File: config.mk
export PLATFORM = asap7
export DESIGN_NAME = fp_normalize_round
export DESIGN_NICKNAME = d
export VERILOG_FILES = /design/src/rtl/fp_normalize_round.sv
export SDC_FILE = /design/constraint.sdc
export NUM_CORES = 1
export LEC_CHECK = 0
export ABC_CLOCK_PERIOD_IN_PS = 516
export BUFFER_PORTS_ARGS = -buffer_cell BUFx2_ASAP7_75t_R
export CORE_UTILIZATION = 40
export CORNER = BC
export CTS_CLUSTER_SIZE = 28
export DETAILED_ROUTE_END_ITERATION = 8
export PLACE_DENSITY = 0.66
export SLEW_MARGIN = 20
export SYNTH_ARGS = -nofsm -noshare
export SYNTH_HDL_FRONTEND = slang
export SYNTH_SLANG_ARGS = --single-unit
File: constraint.sdc
# times in ps, capacitances in fF
create_clock -name clk -period 516 [get_ports clk]
set_clock_uncertainty 5 [all_clocks]
set_input_delay 129 -clock clk [delete_from_list [all_inputs] [get_ports clk]]
set_output_delay 129 -clock clk [all_outputs]
set_load 0.5 [all_outputs]
File: src/rtl/fp_normalize_round.sv
// fp_normalize_round
//   Last stage of the FP add/sub datapath. It takes the aligned,
//   carry-adjusted mantissa from the operation stage and:
//     1. normalizes it by the leading-zero count, limited so that the
//        exponent never drops below 1 (subnormal results keep exponent
//        field 0);
//     2. rounds to nearest, ties to even;
//     3. packs the IEEE-754 word and saturates to infinity on overflow.
//   Sequence: IDLE -> NORMALIZE -> ROUND -> DONE. The first DONE cycle packs
//   the result. out_valid rises three edges after the accept edge.
//
// Optional feature macro: FP_ADD_FLAGS_EN
//   When defined, the flags port {overflow, underflow, inexact} and its logic
//   are present. When undefined, neither exists. Result behaviour is the
//   same in both builds.
//
// Ports
//   clk            : clock, rising edge
//   reset          : synchronous, active-high
//   in_valid       : upstream data valid
//   in_ready       : high only in IDLE (combinational from state)
//   mant_in        : {hidden, fraction, G, R, S}
//   leading_zeros  : leading-zero count of mant_in
//   exp_in         : exponent of the larger-magnitude operand
//   carry          : carry out of the mantissa adder
//   real_operation : 1 = effective subtraction
//   real_sign      : sign of the result
//   out_valid      : result valid (registered)
//   out_ready      : downstream accepts
//   result         : packed {sign, exponent, fraction} (registered)
//   flags          : {overflow, underflow, inexact} (FP_ADD_FLAGS_EN only)

module fp_normalize_round #(
   parameter  int Size     = 32,
   localparam int ExpSize  = (Size == 64) ? 11 : 8,
   localparam int MantSize = (Size == 64) ? 52 : 23,
   localparam int MantW    = MantSize + 4,
   localparam int LzW      = $clog2(MantSize + 4)
) (
   input  logic               clk,
   input  logic               reset,
   input  logic               in_valid,
   output logic               in_ready,
   input  logic [MantW-1:0]   mant_in,
   input  logic [LzW-1:0]     leading_zeros,
   input  logic [ExpSize-1:0] exp_in,
   input  logic               carry,
   input  logic               real_operation,
   input  logic               real_sign,
   output logic               out_valid,
   input  logic               out_ready,
`ifdef FP_ADD_FLAGS_EN
   output logic [2:0]         flags,
`endif
   output logic [Size-1:0]    result
);

   localparam logic [1:0] ST_IDLE      = 2'd0;
   localparam logic [1:0] ST_NORMALIZE = 2'd1;
   localparam logic [1:0] ST_ROUND     = 2'd2;
   localparam logic [1:0] ST_DONE      = 2'd3;

   localparam logic [ExpSize:0] EXP_ONE = {{ExpSize{1'b0}}, 1'b1};
   // The all-ones biased exponent. It is the first value that cannot be finite.
   localparam logic [ExpSize:0] EXP_MAX = {1'b0, {ExpSize{1'b1}}};

   logic [1:0]         r_state;
   logic [MantW-1:0]   r_mant;
   logic [LzW-1:0]     r_lz;
   logic [ExpSize:0]   r_exp;       // one extra bit so carries never wrap
   logic               r_sign;
   logic               r_zero;
   logic               r_subnormal;
   logic               r_out_valid;
   logic [Size-1:0]    r_result;

   // ---------------------------------------------------------------
   // Normalization shift: min(lz, exp-1), or 0 when exp is 0
   // ---------------------------------------------------------------
   logic [ExpSize:0]   w_lz_ext;
   logic [ExpSize:0]   w_exp_m1;
   logic [ExpSize:0]   w_shift;
   logic [MantW-1:0]   w_mant_shifted;

   assign w_lz_ext = {{(ExpSize + 1 - LzW){1'b0}}, r_lz};
   assign w_exp_m1 = r_exp - EXP_ONE;

   always_comb begin
      w_shift = '0;
      if (r_exp != '0) begin
         w_shift = (w_lz_ext > w_exp_m1) ? w_exp_m1 : w_lz_ext;
      end
   end

   assign w_mant_shifted = r_mant << w_shift;

   // ---------------------------------------------------------------
   // Round to nearest even on {hidden, fraction}
   // ---------------------------------------------------------------
   logic                w_lsb;
   logic                w_guard;
   logic                w_sticky;
   logic                w_inc;
   logic [MantSize+1:0] w_rounded;   // [MantSize+1] = carry out of hidden

   assign w_lsb     = r_mant[3];
   assign w_guard   = r_mant[2];
   assign w_sticky  = r_mant[1] | r_mant[0];
   assign w_inc     = w_guard & (w_lsb | w_sticky);
   assign w_rounded = {1'b0, r_mant[MantW-1:3]} + {{(MantSize + 1){1'b0}}, w_inc};

`ifdef FP_ADD_FLAGS_EN
   logic       r_inexact;
   logic [2:0] r_flags;
`endif

   always_ff @(posedge clk) begin
      if (reset) begin
         r_state     <= ST_IDLE;
         r_mant      <= '0;
         r_lz        <= '0;
         r_exp       <= '0;
         r_sign      <= 1'b0;
         r_zero      <= 1'b0;
         r_subnormal <= 1'b0;
         r_out_valid <= 1'b0;
         r_result    <= '0;
`ifdef FP_ADD_FLAGS_EN
         r_inexact   <= 1'b0;
         r_flags     <= '0;
`endif
      end else begin
         case (r_state)
            ST_IDLE: begin
               if (in_valid) begin
                  r_mant  <= mant_in;
                  r_lz    <= leading_zeros;
                  // A carry only moves the exponent on an effective addition.
                  r_exp   <= {1'b0, exp_in}
                             + {{ExpSize{1'b0}}, carry & ~real_operation};
                  r_sign  <= real_sign;
                  r_state <= ST_NORMALIZE;
               end
            end

            ST_NORMALIZE: begin
               r_zero      <= (r_mant == '0);
               r_mant      <= w_mant_shifted;
               r_exp       <= r_exp - w_shift;
               r_subnormal <= ~w_mant_shifted[MantW-1];
               r_state     <= ST_ROUND;
            end

            ST_ROUND: begin
`ifdef FP_ADD_FLAGS_EN
               r_inexact <= w_guard | w_sticky;
`endif
               r_mant[2:0] <= 3'b000;
               if (w_rounded[MantSize+1]) begin
                  // 1.11..1 rounded up: the mantissa becomes 1.00..0 one binade higher.
                  r_mant[MantW-1:3] <= {1'b1, {MantSize{1'b0}}};
                  r_exp             <= r_exp + EXP_ONE;
               end else begin
                  r_mant[MantW-1:3] <= w_rounded[MantSize:0];
                  // A subnormal that rounds into the hidden bit becomes the
                  // smallest normal number. Otherwise its exponent field is 0.
                  if (r_subnormal) begin
                     r_exp <= w_rounded[MantSize] ? EXP_ONE : '0;
                  end
               end
               r_state <= ST_DONE;
            end

            ST_DONE: begin
               if (!r_out_valid) begin
                  // First DONE cycle: pack the result. It then holds until it is taken.
                  r_out_valid <= 1'b1;
                  if (r_zero) begin
                     r_result <= '0;
                  end else if (r_exp >= EXP_MAX) begin
                     r_result <= {r_sign, {ExpSize{1'b1}}, {MantSize{1'b0}}};
                  end else begin
                     r_result <= {r_sign, r_exp[ExpSize-1:0], r_mant[MantW-2:3]};
                  end
`ifdef FP_ADD_FLAGS_EN
                  r_flags <= {~r_zero & (r_exp >= EXP_MAX),
                              ~r_zero & r_subnormal & r_inexact,
                              r_inexact};
`endif
               end else if (out_ready) begin
                  r_out_valid <= 1'b0;
                  r_state     <= ST_IDLE;
               end
            end

            default: r_state <= ST_IDLE;
         endcase
      end
   end

   assign in_ready  = (r_state == ST_IDLE);
   assign out_valid = r_out_valid;
   assign result    = r_result;
`ifdef FP_ADD_FLAGS_EN
   assign flags     = r_flags;
`endif

endmodule

==> flow_summary.json, run 1 <==
{
  "synth_warnings": 1,
  "drtIter0Drc": 306,
  "routed_wl_um": 2753,
  "cts_tree": "built",
  "path_common_cell": "OR5x1",
  "combPwrFrac_pct": 63.7,
  "worstPathCellList": "OR5x1 -> OR5x1 -> OR5x1 -> OR5x1 -> OR5x1 -> OR4x1 -> OR2x2 -> AND3x2 -> OR2x2 -> AO21x1 -> AO222x2 -> AND2x2",
  "area_growth_pct": 6.773,
  "synth_ff_type": "DFFHQNx1",
  "p_sw_uw": 704.7,
  "vias": 8726,
  "synth_top_area_share_pct": 21.71,
  "power.share.clock_pct": 13.8,
  "syn_avg_cell_area_um2": 0.1207,
  "io_pins": 81,
  "nets": 946,
  "core_um2": 263.3,
  "p_sw_share_pct": 45.16,
  "grt_overflow_total": 0,
  "synthArstFlopShare_pct": 0,
  "finalCritPeriodShare_pct": 88.04,
  "ir_drop_mv": 4.065,
  "ys_seq_elements": 79,
  "place_congestion": 0.6116,
  "initial_core_util_pct": 40.30,
  "port_buffers": 80,
  "avgRoutedWirePerCell_um": 2.691,
  "cts_max_level": 3,
  "drive_gt1_share_pct": 38.43,
  "n_fill_cell": 1352,
  "tns_ps": 0,
  "ant_nets": 0,
  "rows": 60,
  "relSlewSlack_pct": 34.11,
  "clk-insertion-delay-late_ps": 51,
  "power_leakage_uw": 0.06851,
  "busiest_layer": "M2",
  "setup_violations": 0,
  "finalHoldViolCount": 0,
  "cts_root_buf": "BUFx4",
  "cp.required_ps": 560,
  "firstDrtPassIters": 4,
  "antennaDiodeCount": 0,
  "place_hpwl_um": 2003,
  "power_frac_seq_pct": 22.5,
  "vias_per_cell": 8.530,
  "grt_start_max_net_pins": 39,
  "cts_num_sinks": 79,
  "first_global_vias": 7603,
  "crit_arrival_ps": 498,
  "worst_pin_slew_ps": 210.8,
  "m2_usage_pct": 22.43,
  "fp.dieArea_um2": 334.5,
  "final_common_cell": "BUFx2",
  "use_m4_pct": 2.202,
  "netlist_area_um2": 106.1,
  "synth_fp_nets": 927,
  "period_needed_ps": 454.3,
  "numCtsBuffers": 9,
  "path_max_fanout": 11,
  "critPathBufInv": 0,
  "path_delay_family": "simple AND/OR/NAND/NOR gates",
  "hp-class": "reg -> reg",
  "cp_slowest_cell": "OR5x1",
  "internal_power_uw": 855.8,
  "powerDensity_nw_per_um2": 13770,
  "cp-start-kind": "flop",
  "ys_top_cells_by_area": "DFFHQNx1 22%, BUFx2 5.8%, OA211x2 4.9%, AO21x1 4.9%, AND2x2 4.5%",
  "synth_cell_type_count": 41,
  "die_w_um": 18.29,
  "cpPeakStageDelay_ps": 48,
  "outcome": "completed",
  "ctsHoldBuffers": 0,
  "clock_path_buffers": 2,
  "cp-end-kind": "flop",
  "cts_resized": 0,
  "clk_pin_slew_ps": 20,
  "fmax_mhz": 2201,
  "grtUsageTotal_pct": 9.546,
  "post-route-util_pct": 43.03,
  "grt_pass1_wl_um": 4142,
  "final_cell_mix": "80 x BUFx2, 79 x DFFHQNx1, 72 x INVx1",
  "yosysSeqAreaShare_pct": 21.71,
  "critPathKind": "reg -> reg",
  "die_h_um": 18.29,
  "cap_violations": 0,
  "m3_usage_pct": 19.95,
  "grt_setup_unrepaired": "no",
  "cts_setup_buffers": 0,
  "synth_top_cell_by_area": "DFFHQNx1",
  "slew_violations": 0,
  "drc": 0,
  "syn-instance-count": 879
}
==> synth_stat cells (all sizes together), types with 17 or more instances <==
| library cell | count |
|---|---|
| AND2 | 55 |
| AO21 | 59 |
| OA21 | 41 |
| OR3 | 34 |
| XNOR2 | 17 |
| OR2 | 25 |
| DFFHQN | 79 |
| OAI21 | 26 |
| AOI211 | 23 |
| AO221 | 22 |
| NAND2 | 51 |
| OA211 | 45 |
| XOR2 | 17 |
| AND4 | 30 |
| AOI21 | 29 |
| BUF | 92 |
| AND3 | 32 |
| NOR2 | 18 |
| INV | 72 |
| OAI22 | 31 |
==> registers in the layout, summed over array words and instances, names as in the netlist <==
| register | count |
|---|---|
| out_valid | 1 |
| r_exp | 9 |
| r_lz | 5 |
| r_mant | 27 |
| r_sign | 1 |
| r_state | 2 |
| r_subnormal | 1 |
| r_zero | 1 |
| result | 32 |
==> power groups by stage <==
stage          logic, uW  clock network (uW)  registers, uW
6_report             994                 215            352
5_1_grt             1020                 222            354
4_1_cts              981                 216            351
3_5_place_dp         978                   0            360
3_3_place_gp         977                   0            360
2_1_floorplan        932                   0            302
==> area by class of cell <==
cell class | count | area [um^2] | share of cell area, %
well taps | 120 | 3.499 | 3.088
flip-flops and latches | 79 | 23.04 | 20.33
clock inverters | 2 | 0.6415 | 0.5661
repair buffers | 100 | 7.698 | 6.794
inverters | 72 | 3.149 | 2.779
multi-input cells | 636 | 73.03 | 64.45
clock buffers | 14 | 2.260 | 1.994
==> kinds of logic after synthesis <==
logic type / share of synthesized area, %
adders and majority gates: 0.4396
xor gates and xnor gates: 5.138
buffers and inverters: 9.479
DFF: 21.71
and+or+nand+nor: 23.11
AOI/OAI and AO/OA: 40.13
==> metrics by stage <==
stage,area (um^2),setup WS [ps],hold slack (ps),total power [uW],instances
5_1_grt,113.3,57.46,40.50,1599,1023
2_1_floorplan,106.1,69.33,34.84,1234,879
3_5_place_dp,110.4,66.14,37.17,1338,1007
4_1_cts,113.3,68.29,37.77,1548,1023
6_report,113.3,61.72,38.78,1561,1023
3_3_place_gp,110.4,69.31,37.63,1337,1007
==> per-layer routing <==
| metal | routed length [um] | part of all wire, % |
|---|---|---|
| M2 | 1045 | 38 |
| M3 | 1397 | 51 |
| M4 | 262 | 9.5 |
| M5 | 48 | 1.7 |
| M6 | 0 | 0 |
| M7 | 0 | 0 |
==> final timing paths <==
check	start	cells after the start	endpoint	slack [ps]
worst max register to register	r_mant[6]	12	r_exp[4]	62
worst max-delay path	r_mant[6]	12	r_exp[4]	62
worst min-delay path	r_subnormal	1	r_subnormal	39
worst min register to register	r_subnormal	1	r_subnormal	39
No activity file was read; power rests on OpenSTA's default activity.
==> run 2: changes to the inputs <==
CELL_PAD_IN_SITES_DETAIL_PLACEMENT = 0   (was not set)
CELL_PAD_IN_SITES_GLOBAL_PLACEMENT = 1   (was not set)
PLACE_DENSITY = 0.78   (was 0.66)
==> run 2 against run 1 <==
  * Design area fell by 1.2%
  * Register-to-register slack about the same
  * Die area is the same
  * Largest power group unchanged
==> flow_summary.json, run 2 (same netlist as run 1, synthesis figures left out) <==
{
  "placed_cells": 1008,
  "timing.hold.ws_ps": 37.05,
  "placed_cell_area_um2": 110.5,
  "cp-end-kind": "flop",
  "total_power_uw": 1484,
  "grt_setup_unrepaired": "no",
  "final_area_um2": 111.9,
  "fmax_mhz": 2203,
  "firstDrtPassIters": 4,
  "cts_tree": "built",
  "power_leakage_uw": 0.06744,
  "nets": 947,
  "io_pins": 81,
  "avgRoutedWirePerCell_um": 2.758,
  "grt_pass1_wl_um": 4251,
  "relSlewSlack_pct": 36.85,
  "cts_max_level": 3,
  "ir_drop_mv": 4.136,
  "setup_violations": 0,
  "drc": 0,
  "grt_start_max_net_pins": 42,
  "finalHoldViolCount": 0,
  "slew_violations": 0,
  "port_buffers": 80,
  "area_growth_pct": 5.454,
  "outcome": "completed",
  "cts_num_sinks": 79,
  "clk-insertion-delay-late_ps": 50,
  "rows": 60,
  "critPathKind": "reg -> reg",
  "first_global_vias": 7681,
  "numCtsBuffers": 9,
  "drtIter0Drc": 254,
  "vias": 8772,
  "worst_pin_slew_ps": 202.1,
  "cp.required_ps": 560,
  "ant_nets": 0,
  "path_max_fanout": 11,
  "ctsHoldBuffers": 0,
  "initial_core_util_pct": 40.30,
  "cp-start-kind": "flop",
  "cts_resized": 0,
  "powerDensity_nw_per_um2": 13260,
  "n_fill_cell": 1345,
  "die_h_um": 18.29,
  "drive_gt1_share_pct": 38.43,
  "tns_ps": 0,
  "largest_reg_flops": 32,
  "cap_violations": 0,
  "fp.dieArea_um2": 334.5,
  "die_w_um": 18.29,
  "clock_path_buffers": 2,
  "vias_per_cell": 8.575,
  "clk_pin_slew_ps": 20,
  "place_hpwl_um": 2046,
  "cts_root_buf": "BUFx4",
  "crit_arrival_ps": 498,
  "grtUsageTotal_pct": 9.880,
  "period_needed_ps": 453.8,
  "layout.cells.non_filler": 1023,
  "final_common_cell": "BUFx2",
  "grt_overflow_total": 0,
  "finalCritPeriodShare_pct": 87.95,
  "cts_setup_buffers": 0,
  "core_um2": 263.3,
  "antennaDiodeCount": 0,
  "routed_wl_um": 2821,
  "final_cell_mix": "81 x BUFx2, 79 x DFFHQNx1, 72 x INVx1",
  "place_congestion": 0.6004,
  "hp-class": "reg -> reg"
}
run 2: metal layers:
metal / share of wire, % / wire length [um] / GRT usage, % / vias up
M1: - / - / - / 3250
M2: 37 / 1035 / 22.50 / 4805
M3: 50 / 1423 / 20.52 / 630
M4: 10 / 288 / 2.732 / 87
M5: 2.6 / 74 / 2.132 / 0
M6: 0 / 0 / 0 / 0
M7: 0 / 0 / 0 / -
run 2: metrics by stage:
stage	setup slack, ps	utilization [%]
final	62.17	42.50
after detailed placement	65.90	41.97
after floorplan	69.33	-
after global placement	70.34	41.97
after CTS	68.19	42.50
after global routing	57.28	42.50
run 2: area by class of cell:
cell class / count / area (um^2) / area share (%)
Multi-Input combinational cell: 636 / 73.03 / 65.26
Sequential cell: 79 / 23.04 / 20.58
Timing Repair Buffer: 101 / 7.786 / 6.957
Tap cell: 120 / 3.499 / 3.127
Inverter: 72 / 3.149 / 2.814
Clock buffer: 10 / 0.9914 / 0.8859
Clock inverter: 5 / 0.4228 / 0.3778
run 2: worst paths after layout:
kind	startpoint	end	slack [ps]	depth (start not counted)
worst max-delay path	r_mant[6]	r_exp[3]	62	12
worst min-delay path	r_subnormal	r_subnormal	37	1
worst min register to register	r_subnormal	r_subnormal	37	1
worst max register to register	r_mant[6]	r_exp[3]	62	12
run 2: worst max-delay path: stages (launching register included):
cell      delay [ps]
DFFHQNx1          39
OR5x1             47
OR5x1             48
OR5x1             46
OR5x1             48
OR5x1             49
OR4x1             36
OR2x2             23
AND3x2            16
OR2x2             28
AO21x1            21
AO222x2           28
AND2x2            14
run 2: report_power, final:
| group | switching (uW) | internal [uW] |
|---|---|---|
| Combinational | 539 | 456 |
| Clock | 89.6 | 50.4 |
| Sequential | 71.1 | 278 |
| Total | 700 | 784 |
==> run 3: changes to the inputs <==
MAX_ROUTING_LAYER = M5   (was not set)
==> run 3 against run 2 <==
  * Count of clock-buffer cells in the layout unchanged
  * Sequential share of layout area unchanged
  * Die area unchanged
  * Flip-flop and latch count unchanged
  * Highest routed layer unchanged
  * Routed wire length down 1.5%
  * Clock power about the same
  * Worst setup slack worse by 1.0 ps
  * Critical path depth unchanged
  * Design area unchanged
  * Via count down 1.3%
  * Combinational power about the same
  * Non-clock buffer count unchanged
  * Critical endpoint is now r_exp[4]
==> flow_summary.json, run 3 (same netlist as run 1, synthesis figures left out) <==
{
  "outcome": "completed",
  "drtIter0Drc": 233,
  "cpPeakStageDelay_ps": 50,
  "vias": 8658,
  "hp-class": "reg -> reg",
  "die_w_um": 18.29,
  "antennaDiodeCount": 0,
  "powerDensity_nw_per_um2": 13240,
  "vias_per_cell": 8.463,
  "drive_gt1_share_pct": 38.43,
  "grt_overflow_total": 0,
  "place_congestion": 0.6686,
  "cts_setup_buffers": 0,
  "area_growth_pct": 5.454,
  "cts_resized": 0,
  "place_ws_ps": 65.90,
  "rows": 60,
  "cap_violations": 0,
  "path_max_fanout": 11,
  "path_delay_family": "simple AND/OR/NAND/NOR gates",
  "period_needed_ps": 454.9,
  "grt_pass1_wl_um": 4239,
  "port_buffers": 80,
  "clock_path_buffers": 2,
  "final_common_cell": "BUFx2",
  "first_global_vias": 7783,
  "avgRoutedWirePerCell_um": 2.717,
  "cts_root_buf": "BUFx4",
  "routed_wl_um": 2779,
  "core_um2": 263.3,
  "cp-start-kind": "flop",
  "n_fill_cell": 1371,
  "io_pins": 81,
  "placed_cells": 1008,
  "cp_slowest_cell": "OR5x1",
  "power_leakage_uw": 0.06744,
  "worst_pin_slew_ps": 204.6,
  "slew_violations": 0,
  "clk-insertion-delay-late_ps": 49,
  "ctsHoldBuffers": 0,
  "firstDrtPassIters": 4,
  "cp-end-kind": "flop",
  "initial_core_util_pct": 40.30,
  "layout.cells.non_filler": 1023,
  "nets": 947,
  "grt_setup_unrepaired": "no",
  "path_common_cell": "OR5x1",
  "place_hpwl_um": 2041,
  "m3_usage_pct": 20.14,
  "fmax_mhz": 2198,
  "m2_usage_pct": 22.72,
  "clk_pin_slew_ps": 20,
  "cts_num_sinks": 79,
  "drc": 0,
  "grt_start_max_net_pins": 42,
  "crit_arrival_ps": 498,
  "r2r_slack_ps": 61,
  "setup_violations": 0,
  "worstPathCellList": "OR5x1 -> OR5x1 -> OR5x1 -> OR5x1 -> OR5x1 -> OR4x1 -> OR2x2 -> AND3x2 -> OR2x2 -> AO21x1 -> AO222x2 -> AND2x2",
  "setup_ws_ps": 61.13,
  "finalHoldViolCount": 0,
  "post-route-util_pct": 42.50,
  "numCtsBuffers": 9,
  "ant_nets": 0,
  "ir_drop_mv": 3.508,
  "critPathBufInv": 0,
  "grtUsageTotal_pct": 12.69,
  "cts_max_level": 3,
  "largest_reg_flops": 32,
  "tns_ps": 0,
  "use_m4_pct": 2.409,
  "final_cell_mix": "81 x BUFx2, 79 x DFFHQNx1, 72 x INVx1",
  "critPathKind": "reg -> reg",
  "die_h_um": 18.29,
  "relSlewSlack_pct": 36.06,
  "cts_tree": "built",
  "finalCritPeriodShare_pct": 88.15,
  "busiest_layer": "M2",
  "fp.dieArea_um2": 334.5,
  "cp.required_ps": 559
}
[run 3: power breakdown]
part | switching, uW | leakage, uW | internal [uW]
clock | 89.2 | 0.00104 | 50.5
combinational | 538 | 0.0535 | 455
sequential | 71.2 | 0.0129 | 278
[run 3: through the flow]
stage          hold WS (ps)  power (uW)  area (um^2)
2_1_floorplan         34.84        1234        106.1
3_3_place_gp          37.66        1339        110.5
3_5_place_dp          36.83        1338        110.5
4_1_cts               37.05        1472        111.9
5_1_grt               39.35        1523        111.9
6_report              37.34        1482        111.9
[run 3: final timing paths]
path,startpoint,end,cells past startpoint
worst max-delay path,r_mant[6],r_exp[4],12
worst min-delay path,r_subnormal,r_subnormal,1
worst max register to register,r_mant[6],r_exp[4],12
worst min register to register,r_subnormal,r_subnormal,1
[run 3: per-layer routing]
metal	part of all wire (%)	wire length (um)
M6	0	0
M2	39	1079
M7	0	0
M5	2.5	70
M4	8.7	241
M3	50	1387
[run 3: final cells by class]
type | count | area, um^2 | area share [%]
multi-input combinational | 636 | 73.03 | 65.26
sequential | 79 | 23.04 | 20.58
timing repair buffer | 101 | 7.786 | 6.957
tap | 120 | 3.499 | 3.127
inverter | 72 | 3.149 | 2.814
clock buffer | 10 | 0.9914 | 0.8859
clock inverter | 5 | 0.4228 | 0.3778
